File: src/rtl/clkwiz_reconfig_responder_pkg.sv
// Shared register map, state encoding and write helper for the clock-wizard
// reconfiguration handshake. The initiator side reuses the same definitions.
package clkwiz_reconfig_responder_pkg;

    localparam logic [10:0] ADDR_CFG0 = 11'h200;
    localparam logic [10:0] ADDR_CFG2 = 11'h208;
    localparam logic [10:0] ADDR_CTRL = 11'h25C;

    localparam logic [1:0]  CTRL_LOAD = 2'b11;

    // The reset idle state is the same encoding as IDLE; valids are held low
    // by their own register until the first cycle after reset is released.
    typedef enum logic [1:0] {
        IDLE = 2'b00,
        ACK  = 2'b01,
        BUSY = 2'b10
    } respStateT;

    // Replace only the bytes whose strobe bit is set.
    function automatic logic [31:0] byteMaskWrite(
        input logic [31:0] oldVal,
        input logic [31:0] newVal,
        input logic [3:0]  strb
    );
        logic [31:0] result;
        result = oldVal;
        for (int i = 0; i < 4; i++) begin
            if (strb[i]) begin
                result[8*i +: 8] = newVal[8*i +: 8];
            end
        end
        return result;
    endfunction

endpackage

File: src/rtl/clkwiz_reconfig_responder_lock_timer.sv
// Relock interval down-counter: loaded on commit, counts down while enabled,
// flags done at terminal count zero and holds there.
module clkwiz_reconfig_responder_lock_timer #(
    parameter int WIDTH = 7
) (
    input  logic             sysclk,
    input  logic             reset,
    input  logic             loadEn,
    input  logic [WIDTH-1:0] loadValue,
    input  logic             countEn,
    output logic             done
);

    logic [WIDTH-1:0] count;

    // Load takes priority; counting stops at zero so the value can never wrap.
    always_ff @(posedge sysclk) begin
        if (reset) begin
            count <= '0;
        end else if (loadEn) begin
            count <= loadValue;
        end else if (countEn && (count != '0)) begin
            count <= count - WIDTH'(1);
        end
    end

    assign done = (count == '0);

endmodule

File: src/rtl/clkwiz_reconfig_responder.sv
// Responder side of the frequency-update register-write handshake. Holds
// shadow CFG registers, commits them to the active outputs on a LOAD write to
// CTRL, then drops locked_out for the relock interval.
//
//  state | meaning
//  IDLE  | valids high, waiting for both readies to capture a write
//  ACK   | write captured, valids low, waiting for both readies to drop
//  BUSY  | shadows committed, relock timer running, locked_out low
module clkwiz_reconfig_responder
    import clkwiz_reconfig_responder_pkg::*;
#(
    parameter int          LOCK_CYCLES = 64,
    parameter logic [31:0] CFG0_RST    = 32'h0000_0A01,
    parameter logic [31:0] CFG2_RST    = 32'h0000_000A
) (
    input  logic        sysclk,
    input  logic        reset,
    input  logic [31:0] FreqData_in,
    input  logic [10:0] FreqAddr_in,
    input  logic [3:0]  strbEnable_in,
    input  logic        DataReady_in,
    input  logic        AddrReady_in,
    output logic        DataValid_out,
    output logic        AddrValid_out,
    output logic [31:0] cfg0_out,
    output logic [31:0] cfg2_out,
    output logic        locked_out,
    output logic        reconfig_pulse,
    output logic        bad_addr_err
);

    localparam int              TIMER_W   = $clog2(LOCK_CYCLES + 1);
    localparam logic [TIMER_W-1:0] TIMER_LOAD = TIMER_W'(LOCK_CYCLES - 1);

    respStateT   state;
    respStateT   nextState;

    logic        validReg;
    logic        lockedReg;
    logic        pulseReg;
    logic        badReg;
    logic [31:0] cfg0Active;
    logic [31:0] cfg2Active;
    logic [31:0] cfg0Shadow;
    logic [31:0] cfg2Shadow;
    // Only the load field of CTRL has any effect, so only that field is held.
    logic [1:0]  ctrlShadow;

    logic        capture;
    logic        released;
    logic        timerDone;
    logic        validNext;
    logic        lockedNext;
    logic        commit;

    // A write is taken only while valids are visibly high and both readies agree.
    assign capture  = (state == IDLE) && validReg && DataReady_in && AddrReady_in;
    assign released = !DataReady_in && !AddrReady_in;

    clkwiz_reconfig_responder_lock_timer #(
        .WIDTH (TIMER_W)
    ) u_lockTimer (
        .sysclk    (sysclk),
        .reset     (reset),
        .loadEn    (commit),
        .loadValue (TIMER_LOAD),
        .countEn   (state == BUSY),
        .done      (timerDone)
    );

    // State register.
    always_ff @(posedge sysclk) begin
        if (reset) begin
            state <= IDLE;
        end else begin
            state <= nextState;
        end
    end

    // Next-state decode for the write/acknowledge/relock sequence.
    always_comb begin
        nextState = state;
        case (state)
            IDLE: begin
                if (capture) begin
                    nextState = ACK;
                end
            end
            ACK: begin
                if (released) begin
                    nextState = (ctrlShadow == CTRL_LOAD) ? BUSY : IDLE;
                end
            end
            BUSY: begin
                if (timerDone) begin
                    nextState = IDLE;
                end
            end
            default: nextState = IDLE;
        endcase
    end

    // Next values of the registered outputs, derived from the upcoming state.
    always_comb begin
        validNext  = (nextState == IDLE);
        lockedNext = (nextState != BUSY);
        commit     = (state == ACK) && (nextState == BUSY);
    end

    // Output, shadow and active register updates.
    always_ff @(posedge sysclk) begin
        if (reset) begin
            validReg   <= 1'b0;
            lockedReg  <= 1'b1;
            pulseReg   <= 1'b0;
            badReg     <= 1'b0;
            cfg0Active <= CFG0_RST;
            cfg2Active <= CFG2_RST;
            cfg0Shadow <= CFG0_RST;
            cfg2Shadow <= CFG2_RST;
            ctrlShadow <= '0;
        end else begin
            validReg  <= validNext;
            lockedReg <= lockedNext;
            pulseReg  <= commit;

            if (capture) begin
                case (FreqAddr_in)
                    ADDR_CFG0: cfg0Shadow <= byteMaskWrite(cfg0Shadow, FreqData_in, strbEnable_in);
                    ADDR_CFG2: cfg2Shadow <= byteMaskWrite(cfg2Shadow, FreqData_in, strbEnable_in);
                    ADDR_CTRL: begin
                        if (strbEnable_in[0]) begin
                            ctrlShadow <= FreqData_in[1:0];
                        end
                    end
                    default:   badReg <= 1'b1;
                endcase
            end

            // LOAD self-clears so the next acknowledge does not retrigger a commit.
            if (commit) begin
                cfg0Active <= cfg0Shadow;
                cfg2Active <= cfg2Shadow;
                ctrlShadow <= '0;
            end
        end
    end

    assign DataValid_out  = validReg;
    assign AddrValid_out  = validReg;
    assign cfg0_out       = cfg0Active;
    assign cfg2_out       = cfg2Active;
    assign locked_out     = lockedReg;
    assign reconfig_pulse = pulseReg;
    assign bad_addr_err   = badReg;

endmodule

File: config.mk
export PLATFORM = ihp-sg13g2
export DESIGN_NAME = clkwiz_reconfig_responder
export DESIGN_NICKNAME = d
export VERILOG_FILES = /design/src/rtl/clkwiz_reconfig_responder_pkg.sv /design/src/rtl/clkwiz_reconfig_responder_lock_timer.sv /design/src/rtl/clkwiz_reconfig_responder.sv
export SDC_FILE = /design/constraint.sdc
export NUM_CORES = 1
export LEC_CHECK = 0
export BUFFER_PORTS_ARGS = -buffer_cell sg13g2_buf_2
export CAP_MARGIN = 25
export CORE_ASPECT_RATIO = 1.5
export CORE_UTILIZATION = 49
export CTS_BUF_LIST = sg13g2_buf_8
export DETAILED_ROUTE_END_ITERATION = 6
export PLACE_DENSITY = 0.76
export SYNTH_ARGS = -nofsm -noshare
export SYNTH_HDL_FRONTEND = slang
export SYNTH_SLANG_ARGS = --single-unit
File: constraint.sdc
create_clock -name sysclk -period 1.3 [get_ports sysclk]
set_clock_uncertainty 0.2 [all_clocks]
set_input_delay 0.13 -clock sysclk [delete_from_list [all_inputs] [get_ports sysclk]]
set_output_delay 0.13 -clock sysclk [all_outputs]
set_load 0.01 [all_outputs]
After elaboration in Yosys (flattened, before gate mapping) --
Index checks and enable logic that the tools add are counted.
Word-level totals: output and inout bits 69, register bits 143, input bits 51, word-level logic and storage cells 60
Cells by class: eq/ne operators 8, multiplexer cells 7, add/subtract/negate cells 1, reduce and logical (&&, ||, !) cells 25, bitwise gates (word level) 1
Operator list (number):
- 11-bit by 10-bit == test with 1-bit output (second input constant) | 3
- 3-bit AND reduction | 9
- 6-bit 2-to-1 mux | 2
- 2-bit 2-to-1 mux | 4
- 7-bit logical NOT | 1
- 7-bit nonzero test | 1
- 7-bit by 1-bit subtractor with 7-bit output (second input constant) | 1
- 2-bit == test (second input constant) | 3
- 1-bit logical AND | 6
- 2-bit one-hot mux with 3 select lines | 1
- 2-bit logical NOT | 2
- 3-bit OR reduction | 1
- 2-bit by 1-bit == test with 1-bit output (second input constant) | 1
- 1-bit logical NOT | 2
- 2-bit != test (second input constant) | 1
- 2-bit AND reduction | 1
- 2-bit nonzero test | 1
- 2-bit OR reduction | 1
- 1-bit NOT | 1

Longest topological paths before layout --
Gate-level depths: netlist (run 1).
depth after elaboration 9, gate-level depth with buffers 7, mapped depth without buffers 4

By module --
From an unflattened synthesis (run 1), not the netlist that was laid out.
Unflattened totals: cells, all modules 694, area total of the unflattened synthesis 12120.2 um2
Modules (own cells, without submodules):
- clkwiz_reconfig_responder | area an instance 11352.7 um2, sequential area each 6662.5 um2, cells an instance 644, times used 1
- clkwiz_reconfig_responder_lock_timer | area an instance 767.5 um2, sequential area each 342.9 um2, cells an instance 50, times used 1

Least setup slack after synthesis (run 1) --
No wires, ideal clock.
path type reg2reg, start point reg state[0], end point reg cfg0Shadow[10], data required time 0.978 ns, setup slack -0.118 ns, cell stages (with the launch flop) 7, path buffers 2, arrival time 1.096 ns, library setup time 0.122 ns, clock period less this slack 1.418 ns, cell sequence dfrbpq_1 -> buf_8 -> nor4_2 -> nand4_1 -> nor3_2 -> buf_8 -> mux2_1
Between the ends: word-level cells in the longest chain between the ends 5
RTL lines:
- from (decl) | line clkwiz_reconfig_responder.sv:35 | respStateT state;
- from (signal assigned) | line clkwiz_reconfig_responder.sv:76 | state <= nextState;
- 2-bit logical NOT | line clkwiz_reconfig_responder.sv:57 | assign capture = (state == IDLE) && validReg && DataReady_in && AddrReady_in;
- 1-bit logical AND (3 in series) | line clkwiz_reconfig_responder.sv:57
- 3-bit AND reduction (no source line)
- to (signal assigned) | line clkwiz_reconfig_responder.sv:129 | ADDR_CFG0: cfg0Shadow <= byteMaskWrite(cfg0Shadow, FreqData_in, strbEnable_in);
- to (decl) | line clkwiz_reconfig_responder.sv:44 | logic [31:0] cfg0Shadow;
Every way passes these cells. A chain may end at the register's enable or synchronous reset.

Worst setup path after layout (run 1) --
start point in DataReady_in, end point reg cfg2Active[3] (netlist: cfg2_out[3])
Between the ends: word-level cells in the longest chain between the ends 6, elaborated cells on any way between the ends 9, classes of those cells eq/ne (1); mux (3); reduce/logical (5)
RTL lines:
- from (decl) | line clkwiz_reconfig_responder.sv:21 | input logic DataReady_in,
- 1-bit logical NOT / 1-bit logical AND (equally long branches) | line clkwiz_reconfig_responder.sv:58, clkwiz_reconfig_responder.sv:57
- 1-bit logical AND (on tied branches) | line clkwiz_reconfig_responder.sv:58, clkwiz_reconfig_responder.sv:57
- 2-bit 2-to-1 mux (on tied branches) | line clkwiz_reconfig_responder.sv:90, clkwiz_reconfig_responder.sv:85
- 2-bit one-hot mux with 3 select lines * | line clkwiz_reconfig_responder.sv:83 | case (state)
- 2-bit == test * | line clkwiz_reconfig_responder.sv:107 | commit = (state == ACK) && (nextState == BUSY);
- 1-bit logical AND * | line clkwiz_reconfig_responder.sv:107
- to (signal assigned) | line clkwiz_reconfig_responder.sv:143 | cfg2Active <= cfg2Shadow;
- to (decl) | line clkwiz_reconfig_responder.sv:43 | logic [31:0] cfg2Active;
Mark *: on every way between the ends. The rest lies on a longest branch, timed or not.

==> impl_metrics.xml, run 1 <==
<?xml version="1.0" encoding="UTF-8"?>
<metrics>
  <group name="yosys">
    <metric name="synth_top_area_cell" unit="">dfrbpq_1</metric>
    <metric name="register_bit_count_reported_by_yosys" unit="">143</metric>
    <metric name="syn-mean-instance-area" unit="sq um">18.9</metric>
    <metric name="synth_cell_types" unit="">28</metric>
    <metric name="yosysWarnings" unit="">1</metric>
    <metric name="top_area_cells_in_the_synthesized_netlist" unit="">dfrbpq_1, mux2_1, nand2_1, nor2b_1, a21oi_1</metric>
    <metric name="yosysSeqAreaShare" unit="">0.584</metric>
    <metric name="yosysTopAreaCellShare" unit="">0.584</metric>
    <metric name="number_of_instances_in_the_synthesized_netlist" unit="">636</metric>
    <metric name="synth.cell_area" unit="sq um">12000</metric>
  </group>
  <group name="timing">
    <metric name="layout_setup_ws" unit="ns">-0.0289</metric>
    <metric name="hold_ws" unit="ns">0.0227</metric>
    <metric name="period_needed" unit="ns">1.33</metric>
    <metric name="finalHoldViolCount" unit="">0</metric>
    <metric name="final_max_slew_viol_count" unit="">0</metric>
    <metric name="worstMarginPinSlew" unit="ns">0.237</metric>
    <metric name="fmax" unit="MHz">753</metric>
    <metric name="slew-limit-headroom" unit="">0.906</metric>
    <metric name="grt_setup_unrepaired" unit="">yes</metric>
    <metric name="period_share" unit="">1.02</metric>
    <metric name="report.final.setup_viol" unit="">16</metric>
    <metric name="max_fanout_violation_count" unit="">1</metric>
    <metric name="setup-tns-final" unit="ns">-0.161</metric>
  </group>
  <group name="drt">
    <metric name="drcViolationCount" unit="">0</metric>
    <metric name="wirelength_metal2" unit="microns">13000</metric>
    <metric name="antenna_violating_nets_post_route" unit="">0</metric>
    <metric name="wl_per_cell" unit="microns">21.5</metric>
    <metric name="drt-initial-drc-count" unit="">219</metric>
    <metric name="detailroute.wirelength.metal4" unit="microns">367</metric>
    <metric name="via_per_inst" unit="">4.91</metric>
    <metric name="wl_metal3" unit="microns">9270</metric>
    <metric name="number_of_vias_after_detailed_routing" unit="">5171</metric>
    <metric name="postRouteWirelength" unit="microns">22600</metric>
    <metric name="drtPass1Iterations" unit="">4</metric>
  </group>
  <group name="final_layout">
    <metric name="post_layout_nonfiller_instances" unit="">1053</metric>
    <metric name="drive_gt1_frac" unit="">0.287</metric>
    <metric name="layout.cells.most_common" unit="">tiehi</metric>
    <metric name="filler_cell_count" unit="">1065</metric>
    <metric name="num-nets-final" unit="">1091</metric>
    <metric name="most_used_cells_in_the_layout_excluding_fill_and_tap_cells" unit="">tiehi, dfrbpq_1, buf_2, nor2b_1, nand2_1</metric>
    <metric name="area_growth" unit="%">43.7</metric>
    <metric name="diodes" unit="">0</metric>
  </group>
  <group name="die">
    <metric name="floorplan.die.width" unit="microns">163</metric>
    <metric name="floorplan.initialDensity" unit="">0.499</metric>
    <metric name="design.core.area" unit="sq um">24000</metric>
    <metric name="area_enclosed_by_the_die_boundary" unit="sq um">36900</metric>
    <metric name="boundaryPins" unit="">120</metric>
    <metric name="std_cell_rows" unit="">50</metric>
    <metric name="die_height" unit="microns">227</metric>
    <metric name="nWellTaps" unit="">0</metric>
  </group>
  <group name="run_status">
    <metric name="outcome" unit="">complete, but fails checks</metric>
    <metric name="violations" unit="">max-fanout violations, negative setup slack</metric>
  </group>
  <group name="cts">
    <metric name="cts.sink_count" unit="">143</metric>
    <metric name="cts_max_level" unit="">5</metric>
    <metric name="cts_tree" unit="">done</metric>
    <metric name="worst_skew_pair.late_latency" unit="ns">0.30</metric>
    <metric name="maximum_count_of_clock_buffers_along_a_single_path" unit="">3</metric>
    <metric name="numCtsBuffers" unit="">49</metric>
    <metric name="clk_transition_reported_paths" unit="ns">0.02</metric>
    <metric name="cts-root-buf" unit="">buf_8</metric>
  </group>
  <group name="power">
    <metric name="power.share.switching" unit="">0.151</metric>
    <metric name="ir_worst_vdd" unit="uV">6550</metric>
    <metric name="clockPowerShare" unit="">0.401</metric>
    <metric name="power_frac_seq" unit="">0.566</metric>
    <metric name="power.switching" unit="W">0.00158</metric>
    <metric name="p_leak" unit="nW">558</metric>
    <metric name="cellInternalPower" unit="W">0.00887</metric>
    <metric name="power_per_cell_area" unit="nW/um^2">606</metric>
    <metric name="pwr-share-comb" unit="">0.033</metric>
  </group>
  <group name="placed_design">
    <metric name="dpl.hpwl" unit="microns">16300</metric>
    <metric name="finalWeightedCongestion" unit="">0.547</metric>
    <metric name="numPlacedInstances" unit="">942</metric>
    <metric name="pre_cts_ws" unit="ns">-0.0819</metric>
    <metric name="port_buffers" unit="">119</metric>
  </group>
  <group name="critical_path">
    <metric name="required_arrival_time_at_the_worst_endpoint" unit="ns">1.28</metric>
    <metric name="timing.critical_path.fanout_max" unit="">8</metric>
    <metric name="cp_data_arrival_time" unit="ns">1.31</metric>
    <metric name="critPathCaptureType" unit="">flop</metric>
    <metric name="crit_type" unit="">input port to flop</metric>
    <metric name="critPathLaunchType" unit="">input port</metric>
  </group>
  <group name="global_routing">
    <metric name="grt_first_pass_wirelength" unit="microns">34000</metric>
    <metric name="grt.overflow.total" unit="">0</metric>
    <metric name="grt_metal4_use" unit="">0</metric>
    <metric name="grt_pass1_vias" unit="">5497</metric>
    <metric name="grt_use_metal2" unit="">0.204</metric>
    <metric name="grt_use_total" unit="">0.0803</metric>
    <metric name="gr-max-usage-layer" unit="">Metal2</metric>
    <metric name="pin_count_of_the_biggest_net_entering_global_routing" unit="">17</metric>
    <metric name="antenna_found_initial" unit="">0</metric>
    <metric name="gr-usage-metal3" unit="">0.125</metric>
  </group>
  <group name="run">
    <metric name="timing.max_cap.violations" unit="">0</metric>
  </group>
  <group name="worst_hold_path">
    <metric name="min_path_type" unit="">input port to flop</metric>
  </group>
</metrics>
==> repair_timing <==
action | CTS | global route
pin swaps | 7 | 24
setup buffers | 0 | 8
endpoints found under the setup margin | 57 | 116
resized for setup | 3 | 105
hold buffers | 37 | 2
endpoints found under the hold margin | 70 | 3
==> worst max-delay path, cell delays in order <==
cell and delay, ns:
dlygate4sd3_1 0.36, buf_4 0.10, or4_1 0.29, buf_8 0.13
buf_1 0.08, mux2_1 0.12, or2_1 0.10
==> area by class of cell <==
cell class	count	area [sq um]	area share
clock buffers	49	1160	0.0670
clock inverters	15	81.6	0.00473
inverters	13	70.8	0.00410
multi-input cells	429	4770	0.276
flip-flops and latches	143	7010	0.406
tie cells	143	1040	0.0602
repair buffers	261	3130	0.181
==> flip-flops by register name (all words and copies together) (netlist names) <==
register           flops
reconfig_pulse         1
bad_addr_err           1
cfg0_out              32
cfg0Shadow            32
locked_out             1
AddrValid_out          1
u_lockTimer.count      7
cfg2Shadow            32
cfg2_out              32
ctrlShadow             2
state                  2
==> synth_stat cells <==
cell type and number:
nor4_2 3, nand2_1 121, nor3_1 9, nand2b_1 2, nand3_1 6, mux2_1 72, buf_8 6, and3_1 1
tiehi 1, nor3_2 4, nor4_1 2, and4_1 2, inv_1 13, dfrbpq_1 143, nor2b_1 93, o21ai_1 5
a221oi_1 2, a21o_1 1, or4_1 2, or2_1 18, buf_2 11, nand3b_1 1, and2_1 1, or3_1 2
buf_1 33, nand4_1 3, nor2_1 8, a21oi_1 71
==> metrics by stage <==
stage	utilization	cell area, sq um	power, W
floorplan	-	13000	0.00611
global placement	0.611	14700	0.00621
detailed placement	0.611	14700	0.00621
CTS	0.688	16500	0.0105
global route	0.718	17200	0.0107
finish	0.718	17200	0.0105
==> routing by layer <==
metal	part of all wire	vias to the layer above
Metal1	-	2897
Metal2	0.57	2222
Metal3	0.41	52
Metal4	0.016	0
Metal5	0	-
==> logic make-up (layout without fill, tap and decap cells) <==
| logic type | after synthesis | count (layout) | synth area share |
|---|---|---|---|
| and+or+nand+nor | 278 | 278 | 0.200 |
| DFF | 143 | 143 | 0.584 |
| AOI/OAI and AO/OA | 79 | 79 | 0.0609 |
| muxes | 72 | 72 | 0.109 |
| buffers and inverters | 63 | 338 | 0.0460 |
| other | 1 | 143 | 0.000605 |
==> final timing paths <==
path,endpoint,slack (ns),startpoint,cells after the start
worst max-delay path,cfg2_out[3],-0.03,DataReady_in,7
worst min-delay path,cfg0Shadow[17],0.02,strbEnable_in[2],5
worst max register to register,cfg2_out[3],-0.03,state[1],6
worst min register to register,cfg2_out[15],0.08,cfg2Shadow[15],2
==> power by group through the flow <==
stage	registers, W	logic, W	clock network, W
floorplan	0.00597	0.000141	0
global placement	0.00597	0.000245	0
detailed placement	0.00597	0.000247	0
CTS	0.00592	0.000318	0.00425
global route	0.00592	0.000375	0.00445
finish	0.00592	0.000341	0.00419
Note: power is estimated with default switching activity, not from simulation.
==> run 2, diff against run 1 <==
- SETUP_SLACK_MARGIN: unset -> 0.3
==> run 2 against run 1 <==
Net effect:
- via count is 3.1% higher
- design area is 7.7% higher
- critical path depth is 3 higher
- flip-flop and latch count stayed put
- clock power hardly changed
- sequential share of layout area is 2.9 points lower
- the run ends with negative hold slack, max-fanout violations, negative setup slack unresolved
- non-clock buffer count is 14 higher
- clock-buffer cell count stayed put
- worst setup slack better by 0.0030 ns
==> impl_metrics.xml, run 2 (synthesis gave the netlist of run 1 again) <==
<?xml version="1.0" encoding="UTF-8"?>
<metrics>
  <group name="drt">
    <metric name="wirelength_metal2" unit="microns">14200</metric>
    <metric name="drt-initial-drc-count" unit="">204</metric>
    <metric name="wl_metal3" unit="microns">10000</metric>
    <metric name="detailroute.wirelength.metal4" unit="microns">235</metric>
    <metric name="antenna_violating_nets_post_route" unit="">0</metric>
    <metric name="postRouteWirelength" unit="microns">24400</metric>
    <metric name="drcViolationCount" unit="">0</metric>
    <metric name="via_per_inst" unit="">5.00</metric>
    <metric name="wl_per_cell" unit="microns">22.9</metric>
    <metric name="number_of_vias_after_detailed_routing" unit="">5330</metric>
    <metric name="drtPass1Iterations" unit="">4</metric>
  </group>
  <group name="timing">
    <metric name="hold_ws" unit="ns">-0.0185</metric>
    <metric name="layout_setup_ws" unit="ns">-0.0259</metric>
    <metric name="period_needed" unit="ns">1.33</metric>
    <metric name="fmax" unit="MHz">754</metric>
    <metric name="grt_setup_unrepaired" unit="">yes</metric>
    <metric name="worstMarginPinSlew" unit="ns">0.248</metric>
    <metric name="setup-tns-final" unit="ns">-0.0259</metric>
    <metric name="finalHoldViolCount" unit="">3</metric>
    <metric name="final_max_slew_viol_count" unit="">0</metric>
    <metric name="report.final.setup_viol" unit="">1</metric>
    <metric name="slew-limit-headroom" unit="">0.901</metric>
    <metric name="max_fanout_violation_count" unit="">1</metric>
    <metric name="period_share" unit="">1.02</metric>
  </group>
  <group name="die">
    <metric name="area_enclosed_by_the_die_boundary" unit="sq um">36900</metric>
    <metric name="die_height" unit="microns">227</metric>
    <metric name="nWellTaps" unit="">0</metric>
    <metric name="floorplan.initialDensity" unit="">0.499</metric>
    <metric name="boundaryPins" unit="">120</metric>
    <metric name="design.core.area" unit="sq um">24000</metric>
    <metric name="std_cell_rows" unit="">50</metric>
    <metric name="floorplan.die.width" unit="microns">163</metric>
  </group>
  <group name="placed_design">
    <metric name="finalWeightedCongestion" unit="">0.543</metric>
    <metric name="pre_cts_ws" unit="ns">-0.0559</metric>
    <metric name="dpl.hpwl" unit="microns">16400</metric>
    <metric name="port_buffers" unit="">119</metric>
  </group>
  <group name="critical_path">
    <metric name="crit_type" unit="">flop to flop</metric>
    <metric name="ff2ff_path_depth" unit="">10</metric>
    <metric name="cp_data_arrival_time" unit="ns">1.30</metric>
    <metric name="rr_endpoint" unit="">u_lockTimer.count[3]</metric>
    <metric name="required_arrival_time_at_the_worst_endpoint" unit="ns">1.27</metric>
    <metric name="regToRegSetupSlack" unit="ns">-0.03</metric>
    <metric name="setup.worst_path.end" unit="">u_lockTimer.count[3]</metric>
    <metric name="worst_r2r_startpoint" unit="">state[1]</metric>
    <metric name="startpoint" unit="">state[1]</metric>
    <metric name="timing.critical_path.fanout_max" unit="">3</metric>
    <metric name="critPathCaptureType" unit="">flop</metric>
    <metric name="critPathLaunchType" unit="">flop</metric>
  </group>
  <group name="final_layout">
    <metric name="area_growth" unit="%">54.8</metric>
    <metric name="num-nets-final" unit="">1105</metric>
    <metric name="filler_cell_count" unit="">906</metric>
    <metric name="most_used_cells_in_the_layout_excluding_fill_and_tap_cells" unit="">tiehi, dfrbpq_1, buf_2, nand2_2, nor2b_1</metric>
    <metric name="drive_gt1_frac" unit="">0.407</metric>
    <metric name="diodes" unit="">0</metric>
    <metric name="layout.cells.most_common" unit="">tiehi</metric>
  </group>
  <group name="power">
    <metric name="p_leak" unit="nW">520</metric>
    <metric name="ir_worst_vdd" unit="uV">12500</metric>
    <metric name="power_per_cell_area" unit="nW/um^2">565</metric>
    <metric name="total_power" unit="W">0.0105</metric>
  </group>
  <group name="cts">
    <metric name="worst_skew_pair.late_latency" unit="ns">0.30</metric>
    <metric name="postCtsHoldBufs" unit="">39</metric>
    <metric name="maximum_count_of_clock_buffers_along_a_single_path" unit="">3</metric>
    <metric name="cts.sink_count" unit="">143</metric>
    <metric name="cts_tree" unit="">done</metric>
    <metric name="cts_max_level" unit="">5</metric>
    <metric name="cts-root-buf" unit="">buf_8</metric>
    <metric name="numCtsBuffers" unit="">49</metric>
    <metric name="clk_transition_reported_paths" unit="ns">0.03</metric>
  </group>
  <group name="global_routing">
    <metric name="grt_pass1_vias" unit="">5838</metric>
    <metric name="pin_count_of_the_biggest_net_entering_global_routing" unit="">17</metric>
    <metric name="grt.overflow.total" unit="">0</metric>
    <metric name="antenna_found_initial" unit="">0</metric>
    <metric name="grt_first_pass_wirelength" unit="microns">38300</metric>
    <metric name="grt_use_total" unit="">0.0914</metric>
  </group>
  <group name="run">
    <metric name="timing.max_cap.violations" unit="">0</metric>
  </group>
  <group name="worst_hold_path">
    <metric name="min_path_type" unit="">input port to flop</metric>
  </group>
  <group name="run_status">
    <metric name="violations" unit="">negative hold slack, max-fanout violations, negative setup slack</metric>
    <metric name="outcome" unit="">complete, but fails checks</metric>
  </group>
</metrics>
run 2: stage by stage:
step / hold WS (ns) / utilization / cells / instance area (sq um)
6_report: -0.0185 / 0.773 / 1067 / 18600
5_1_grt: -0.0300 / 0.773 / 1067 / 18600
4_1_cts: -0.0394 / 0.758 / 1064 / 18200
3_5_place_dp: 0.0803 / 0.623 / 940 / 15000
3_3_place_gp: 0.0724 / 0.622 / 938 / 15000
2_1_floorplan: 0.0722 / - / 778 / 13600
run 2: final cells by class:
cell class	instances	area, sq um	area share
inverter	13	70.8	0.00381
clock buffer	49	1160	0.0622
sequential	143	7010	0.378
multi-input combinational	429	5250	0.283
tie	143	1040	0.0559
timing repair buffer	275	3970	0.214
clock inverter	15	81.6	0.00439
run 2: where the power goes:
group | internal [W] | switching (W)
clock | 0.00279 | 0.00143
combinational | 0.000172 | 0.000189
sequential | 0.00592 | 0.00000244
total | 0.00888 | 0.00162
run 2: timing repair:
item | in CTS | in global routing
hold endpoints to repair | 72 | 3
pin swaps | 64 | 39
setup endpoints to repair | 145 | 145
gates resized for setup | 168 | 45
setup buffers | 21 | 3
run 2: per-layer routing:
| layer | global-route usage | up-vias | part of all wire |
|---|---|---|---|
| Metal1 | - | 2935 | - |
| Metal2 | 0.238 | 2344 | 0.58 |
| Metal3 | 0.138 | 51 | 0.41 |
| Metal4 | 0 | 0 | 0.0096 |
| Metal5 | 0 | - | 0 |
run 2: critical path, stage by stage, from the launching register on:
cell      delay (ns)
dfrbpq_2        0.19
nand2b_2        0.12
buf_1           0.09
buf_1           0.07
buf_1           0.07
buf_1           0.07
buf_1           0.07
buf_1           0.07
nor2_2          0.07
a221oi_1        0.10
nor3_1          0.08
run 2: how the worst min path moves through the flow:
stage                   startpoint  cells after the start             to
floorplan           cfg0Shadow[10]                      2   cfg0_out[10]
global placement     cfg0Shadow[7]                      2    cfg0_out[7]
detailed placement  cfg0Shadow[24]                      2   cfg0_out[24]
CTS                 FreqAddr_in[9]                      4  ctrlShadow[1]
global route        FreqAddr_in[6]                      4  ctrlShadow[1]
finish              FreqAddr_in[6]                      4  ctrlShadow[1]
==> run 3, diff against run 2 <==
- CTS_BUF_LIST: sg13g2_buf_8 -> sg13g2_buf_16
- SYNTH_HIERARCHICAL: unset -> 1
==> run 3 against run 2 <==
Net effect:
- the run ends with max-fanout violations, negative setup slack unresolved
- non-clock buffer count is 27 higher
- sequential power hardly changed
- synthesized cell count is 9.1% higher
- critical path type unchanged
==> impl_metrics.xml, run 3 <==
<?xml version="1.0" encoding="UTF-8"?>
<metrics>
  <group name="final_layout">
    <metric name="layout.cells.most_common" unit="">tiehi</metric>
    <metric name="post_layout_inst_area" unit="sq um">20200</metric>
    <metric name="multiInputGateArea" unit="sq um">5070</metric>
    <metric name="area_growth" unit="%">66.8</metric>
    <metric name="most_used_cells_in_the_layout_excluding_fill_and_tap_cells" unit="">tiehi, dfrbpq_1, buf_2, nand2_2, buf_16</metric>
    <metric name="drive_gt1_frac" unit="">0.401</metric>
    <metric name="ff_latch_area" unit="sq um">7020</metric>
    <metric name="num-nets-final" unit="">1181</metric>
    <metric name="filler_cell_count" unit="">703</metric>
    <metric name="diodes" unit="">0</metric>
  </group>
  <group name="timing">
    <metric name="grt_setup_unrepaired" unit="">yes</metric>
    <metric name="final_max_slew_viol_count" unit="">0</metric>
    <metric name="max_fanout_violation_count" unit="">1</metric>
    <metric name="fmax" unit="MHz">706</metric>
    <metric name="finalHoldViolCount" unit="">0</metric>
    <metric name="period_needed" unit="ns">1.42</metric>
    <metric name="period_share" unit="">1.09</metric>
    <metric name="setup-tns-final" unit="ns">-6.23</metric>
    <metric name="report.final.setup_viol" unit="">124</metric>
    <metric name="layout_setup_ws" unit="ns">-0.116</metric>
    <metric name="worstMarginPinSlew" unit="ns">0.294</metric>
    <metric name="slew-limit-headroom" unit="">0.883</metric>
  </group>
  <group name="drt">
    <metric name="postRouteWirelength" unit="microns">36400</metric>
    <metric name="detailroute.wirelength.metal4" unit="microns">2950</metric>
    <metric name="via_per_inst" unit="">6.22</metric>
    <metric name="drcViolationCount" unit="">0</metric>
    <metric name="number_of_vias_after_detailed_routing" unit="">7109</metric>
    <metric name="drtPass1Iterations" unit="">5</metric>
    <metric name="wl_metal3" unit="microns">13500</metric>
    <metric name="wl_per_cell" unit="microns">31.8</metric>
    <metric name="antenna_violating_nets_post_route" unit="">0</metric>
    <metric name="drt-initial-drc-count" unit="">607</metric>
    <metric name="wirelength_metal2" unit="microns">20000</metric>
  </group>
  <group name="run">
    <metric name="timing.max_cap.violations" unit="">0</metric>
  </group>
  <group name="yosys">
    <metric name="yosysTopAreaCellShare" unit="">0.578</metric>
    <metric name="number_of_instances_in_the_synthesized_netlist" unit="">694</metric>
    <metric name="yosysMostFrequentCell" unit="">dfrbpq_1</metric>
    <metric name="synth.cell_area" unit="sq um">12100</metric>
    <metric name="register_bit_count_reported_by_yosys" unit="">143</metric>
    <metric name="synth_top_area_cell" unit="">dfrbpq_1</metric>
    <metric name="yosysSeqAreaShare" unit="">0.578</metric>
    <metric name="top_area_cells_in_the_synthesized_netlist" unit="">dfrbpq_1, a21oi_1, nand2_1, o21ai_1, nand3_1</metric>
    <metric name="yosysWarnings" unit="">4</metric>
    <metric name="syn-mean-instance-area" unit="sq um">17.5</metric>
    <metric name="synth_ff_type" unit="">dfrbpq_1</metric>
    <metric name="synth_cell_types" unit="">33</metric>
    <metric name="synth_commonest_cells" unit="">dfrbpq_1, nand2_1, a21oi_1, o21ai_1, nand3_1</metric>
  </group>
  <group name="critical_path">
    <metric name="critPathLaunchType" unit="">flop</metric>
    <metric name="cp_slowest_cell" unit="">dfrbpq_2</metric>
    <metric name="slowest_delay" unit="ns">0.18</metric>
    <metric name="cp_data_arrival_time" unit="ns">1.38</metric>
    <metric name="required_arrival_time_at_the_worst_endpoint" unit="ns">1.26</metric>
    <metric name="timing.critical_path.cells" unit="">and3_2 -&gt; nand4_1 -&gt; buf_4 -&gt; buf_8 -&gt; buf_16 -&gt; buf_8 -&gt; o21ai_1 -&gt; a21oi_1</metric>
    <metric name="critical-path-top-cell-by-count" unit="">buf_8</metric>
    <metric name="critPathCaptureType" unit="">flop</metric>
    <metric name="timing.critical_path.fanout_max" unit="">7</metric>
    <metric name="crit_type" unit="">flop to flop</metric>
  </group>
  <group name="cts">
    <metric name="cts_tree" unit="">done</metric>
    <metric name="numCtsBuffers" unit="">49</metric>
    <metric name="worst_skew_pair.late_latency" unit="ns">0.29</metric>
    <metric name="clk_transition_reported_paths" unit="ns">0.02</metric>
    <metric name="cts.sink_count" unit="">143</metric>
    <metric name="cts-root-buf" unit="">buf_16</metric>
    <metric name="maximum_count_of_clock_buffers_along_a_single_path" unit="">3</metric>
    <metric name="cts_max_level" unit="">5</metric>
  </group>
  <group name="die">
    <metric name="boundaryPins" unit="">120</metric>
    <metric name="floorplan.die.width" unit="microns">163</metric>
    <metric name="floorplan.initialDensity" unit="">0.502</metric>
    <metric name="design.core.area" unit="sq um">24100</metric>
    <metric name="die_height" unit="microns">228</metric>
    <metric name="std_cell_rows" unit="">50</metric>
    <metric name="area_enclosed_by_the_die_boundary" unit="sq um">37200</metric>
    <metric name="nWellTaps" unit="">0</metric>
  </group>
  <group name="power">
    <metric name="p_leak" unit="nW">494</metric>
    <metric name="power_per_cell_area" unit="nW/um^2">684</metric>
    <metric name="ir_worst_vdd" unit="uV">7340</metric>
  </group>
  <group name="placed_design">
    <metric name="placed_area" unit="sq um">15200</metric>
    <metric name="finalWeightedCongestion" unit="">0.562</metric>
    <metric name="port_buffers" unit="">119</metric>
    <metric name="dpl.hpwl" unit="microns">20200</metric>
  </group>
  <group name="global_routing">
    <metric name="grt.overflow.total" unit="">0</metric>
    <metric name="grt_first_pass_wirelength" unit="microns">52200</metric>
    <metric name="pin_count_of_the_biggest_net_entering_global_routing" unit="">17</metric>
    <metric name="grt_use_total" unit="">0.127</metric>
    <metric name="antenna_found_initial" unit="">0</metric>
    <metric name="grt_pass1_vias" unit="">6825</metric>
  </group>
  <group name="run_status">
    <metric name="outcome" unit="">complete, but fails checks</metric>
    <metric name="violations" unit="">max-fanout violations, negative setup slack</metric>
  </group>
  <group name="worst_hold_path">
    <metric name="min_path_type" unit="">input port to flop</metric>
  </group>
</metrics>
==> run 3: area by class of cell <==
| type | count | share of cell area |
|---|---|---|
| clock buffer | 49 | 0.110 |
| clock inverter | 15 | 0.00404 |
| sequential | 143 | 0.347 |
| tie | 150 | 0.0539 |
| inverter | 13 | 0.00494 |
| multi-input combinational | 471 | 0.251 |
| timing repair buffer | 302 | 0.229 |
==> run 3: cell families after synthesis <==
logic type | after synthesis | synth area share
buffers and inverters | 77 | 0.0689
XOR/XNOR | 1 | 0.00120
AO/OA/AOI/OAI | 205 | 0.156
AND/OR/NAND/NOR | 263 | 0.191
multiplexers | 2 | 0.00299
other | 3 | 0.00180
flip-flops | 143 | 0.578
==> run 3: report_power, final <==
part | switching [W] | internal, W
combinational | 0.000229 | 0.000164
sequential | 0.00000235 | 0.00593
clock | 0.00202 | 0.00549
==> run 3: critical path, delay by kind of cell (launching register included) <==
family                 cells  cell delay [ns]
buffers and inverters      4             0.39
AOI/OAI and AO/OA          2             0.23
DFF                        1             0.18
and+or+nand+nor            2             0.30
==> run 3: final timing paths <==
| path | start | endpoint | slack [ns] | cells after the start |
|---|---|---|---|---|
| min | FreqAddr_in[4] | bad_addr_err | 0.03 | 5 |
| max reg2reg | AddrValid_out | cfg0Shadow[23] | -0.12 | 8 |
| min reg2reg | cfg2_out[25] | cfg2_out[25] | 0.09 | 2 |
| max | AddrValid_out | cfg0Shadow[23] | -0.12 | 8 |
==> run 3: metal layers <==
layer   global-route usage  up-vias  share of wire
Metal5                   0        -        0.00069
Metal4             0.00872        6          0.081
Metal1                   -     3279              -
Metal2               0.354     3385           0.55
Metal3               0.167      439           0.37
==> run 3: metrics by stage <==
step	hold slack (ns)	total power (W)	utilization	cells	setup slack [ns]
after global routing	0.0221	0.0141	0.838	1143	-0.189
after global placement	0.0831	0.00622	0.629	1007	-0.0678
after floorplan	-0.0173	0.00609	-	841	0.138
after detailed placement	0.0854	0.00622	0.629	1007	-0.134
final	0.0321	0.0138	0.838	1143	-0.116
after CTS	-0.0168	0.0137	0.815	1135	-0.0318
==> run 3: timing repair <==
item / 4_1_cts / 5_1_grt
pin swaps: 93 / 93
endpoints found under the setup margin: 142 / 146
setup buffers: 26 / 8
gates resized for setup: 157 / 60
hold endpoints to repair: 71 / 0
hold buffers: 38 / 0
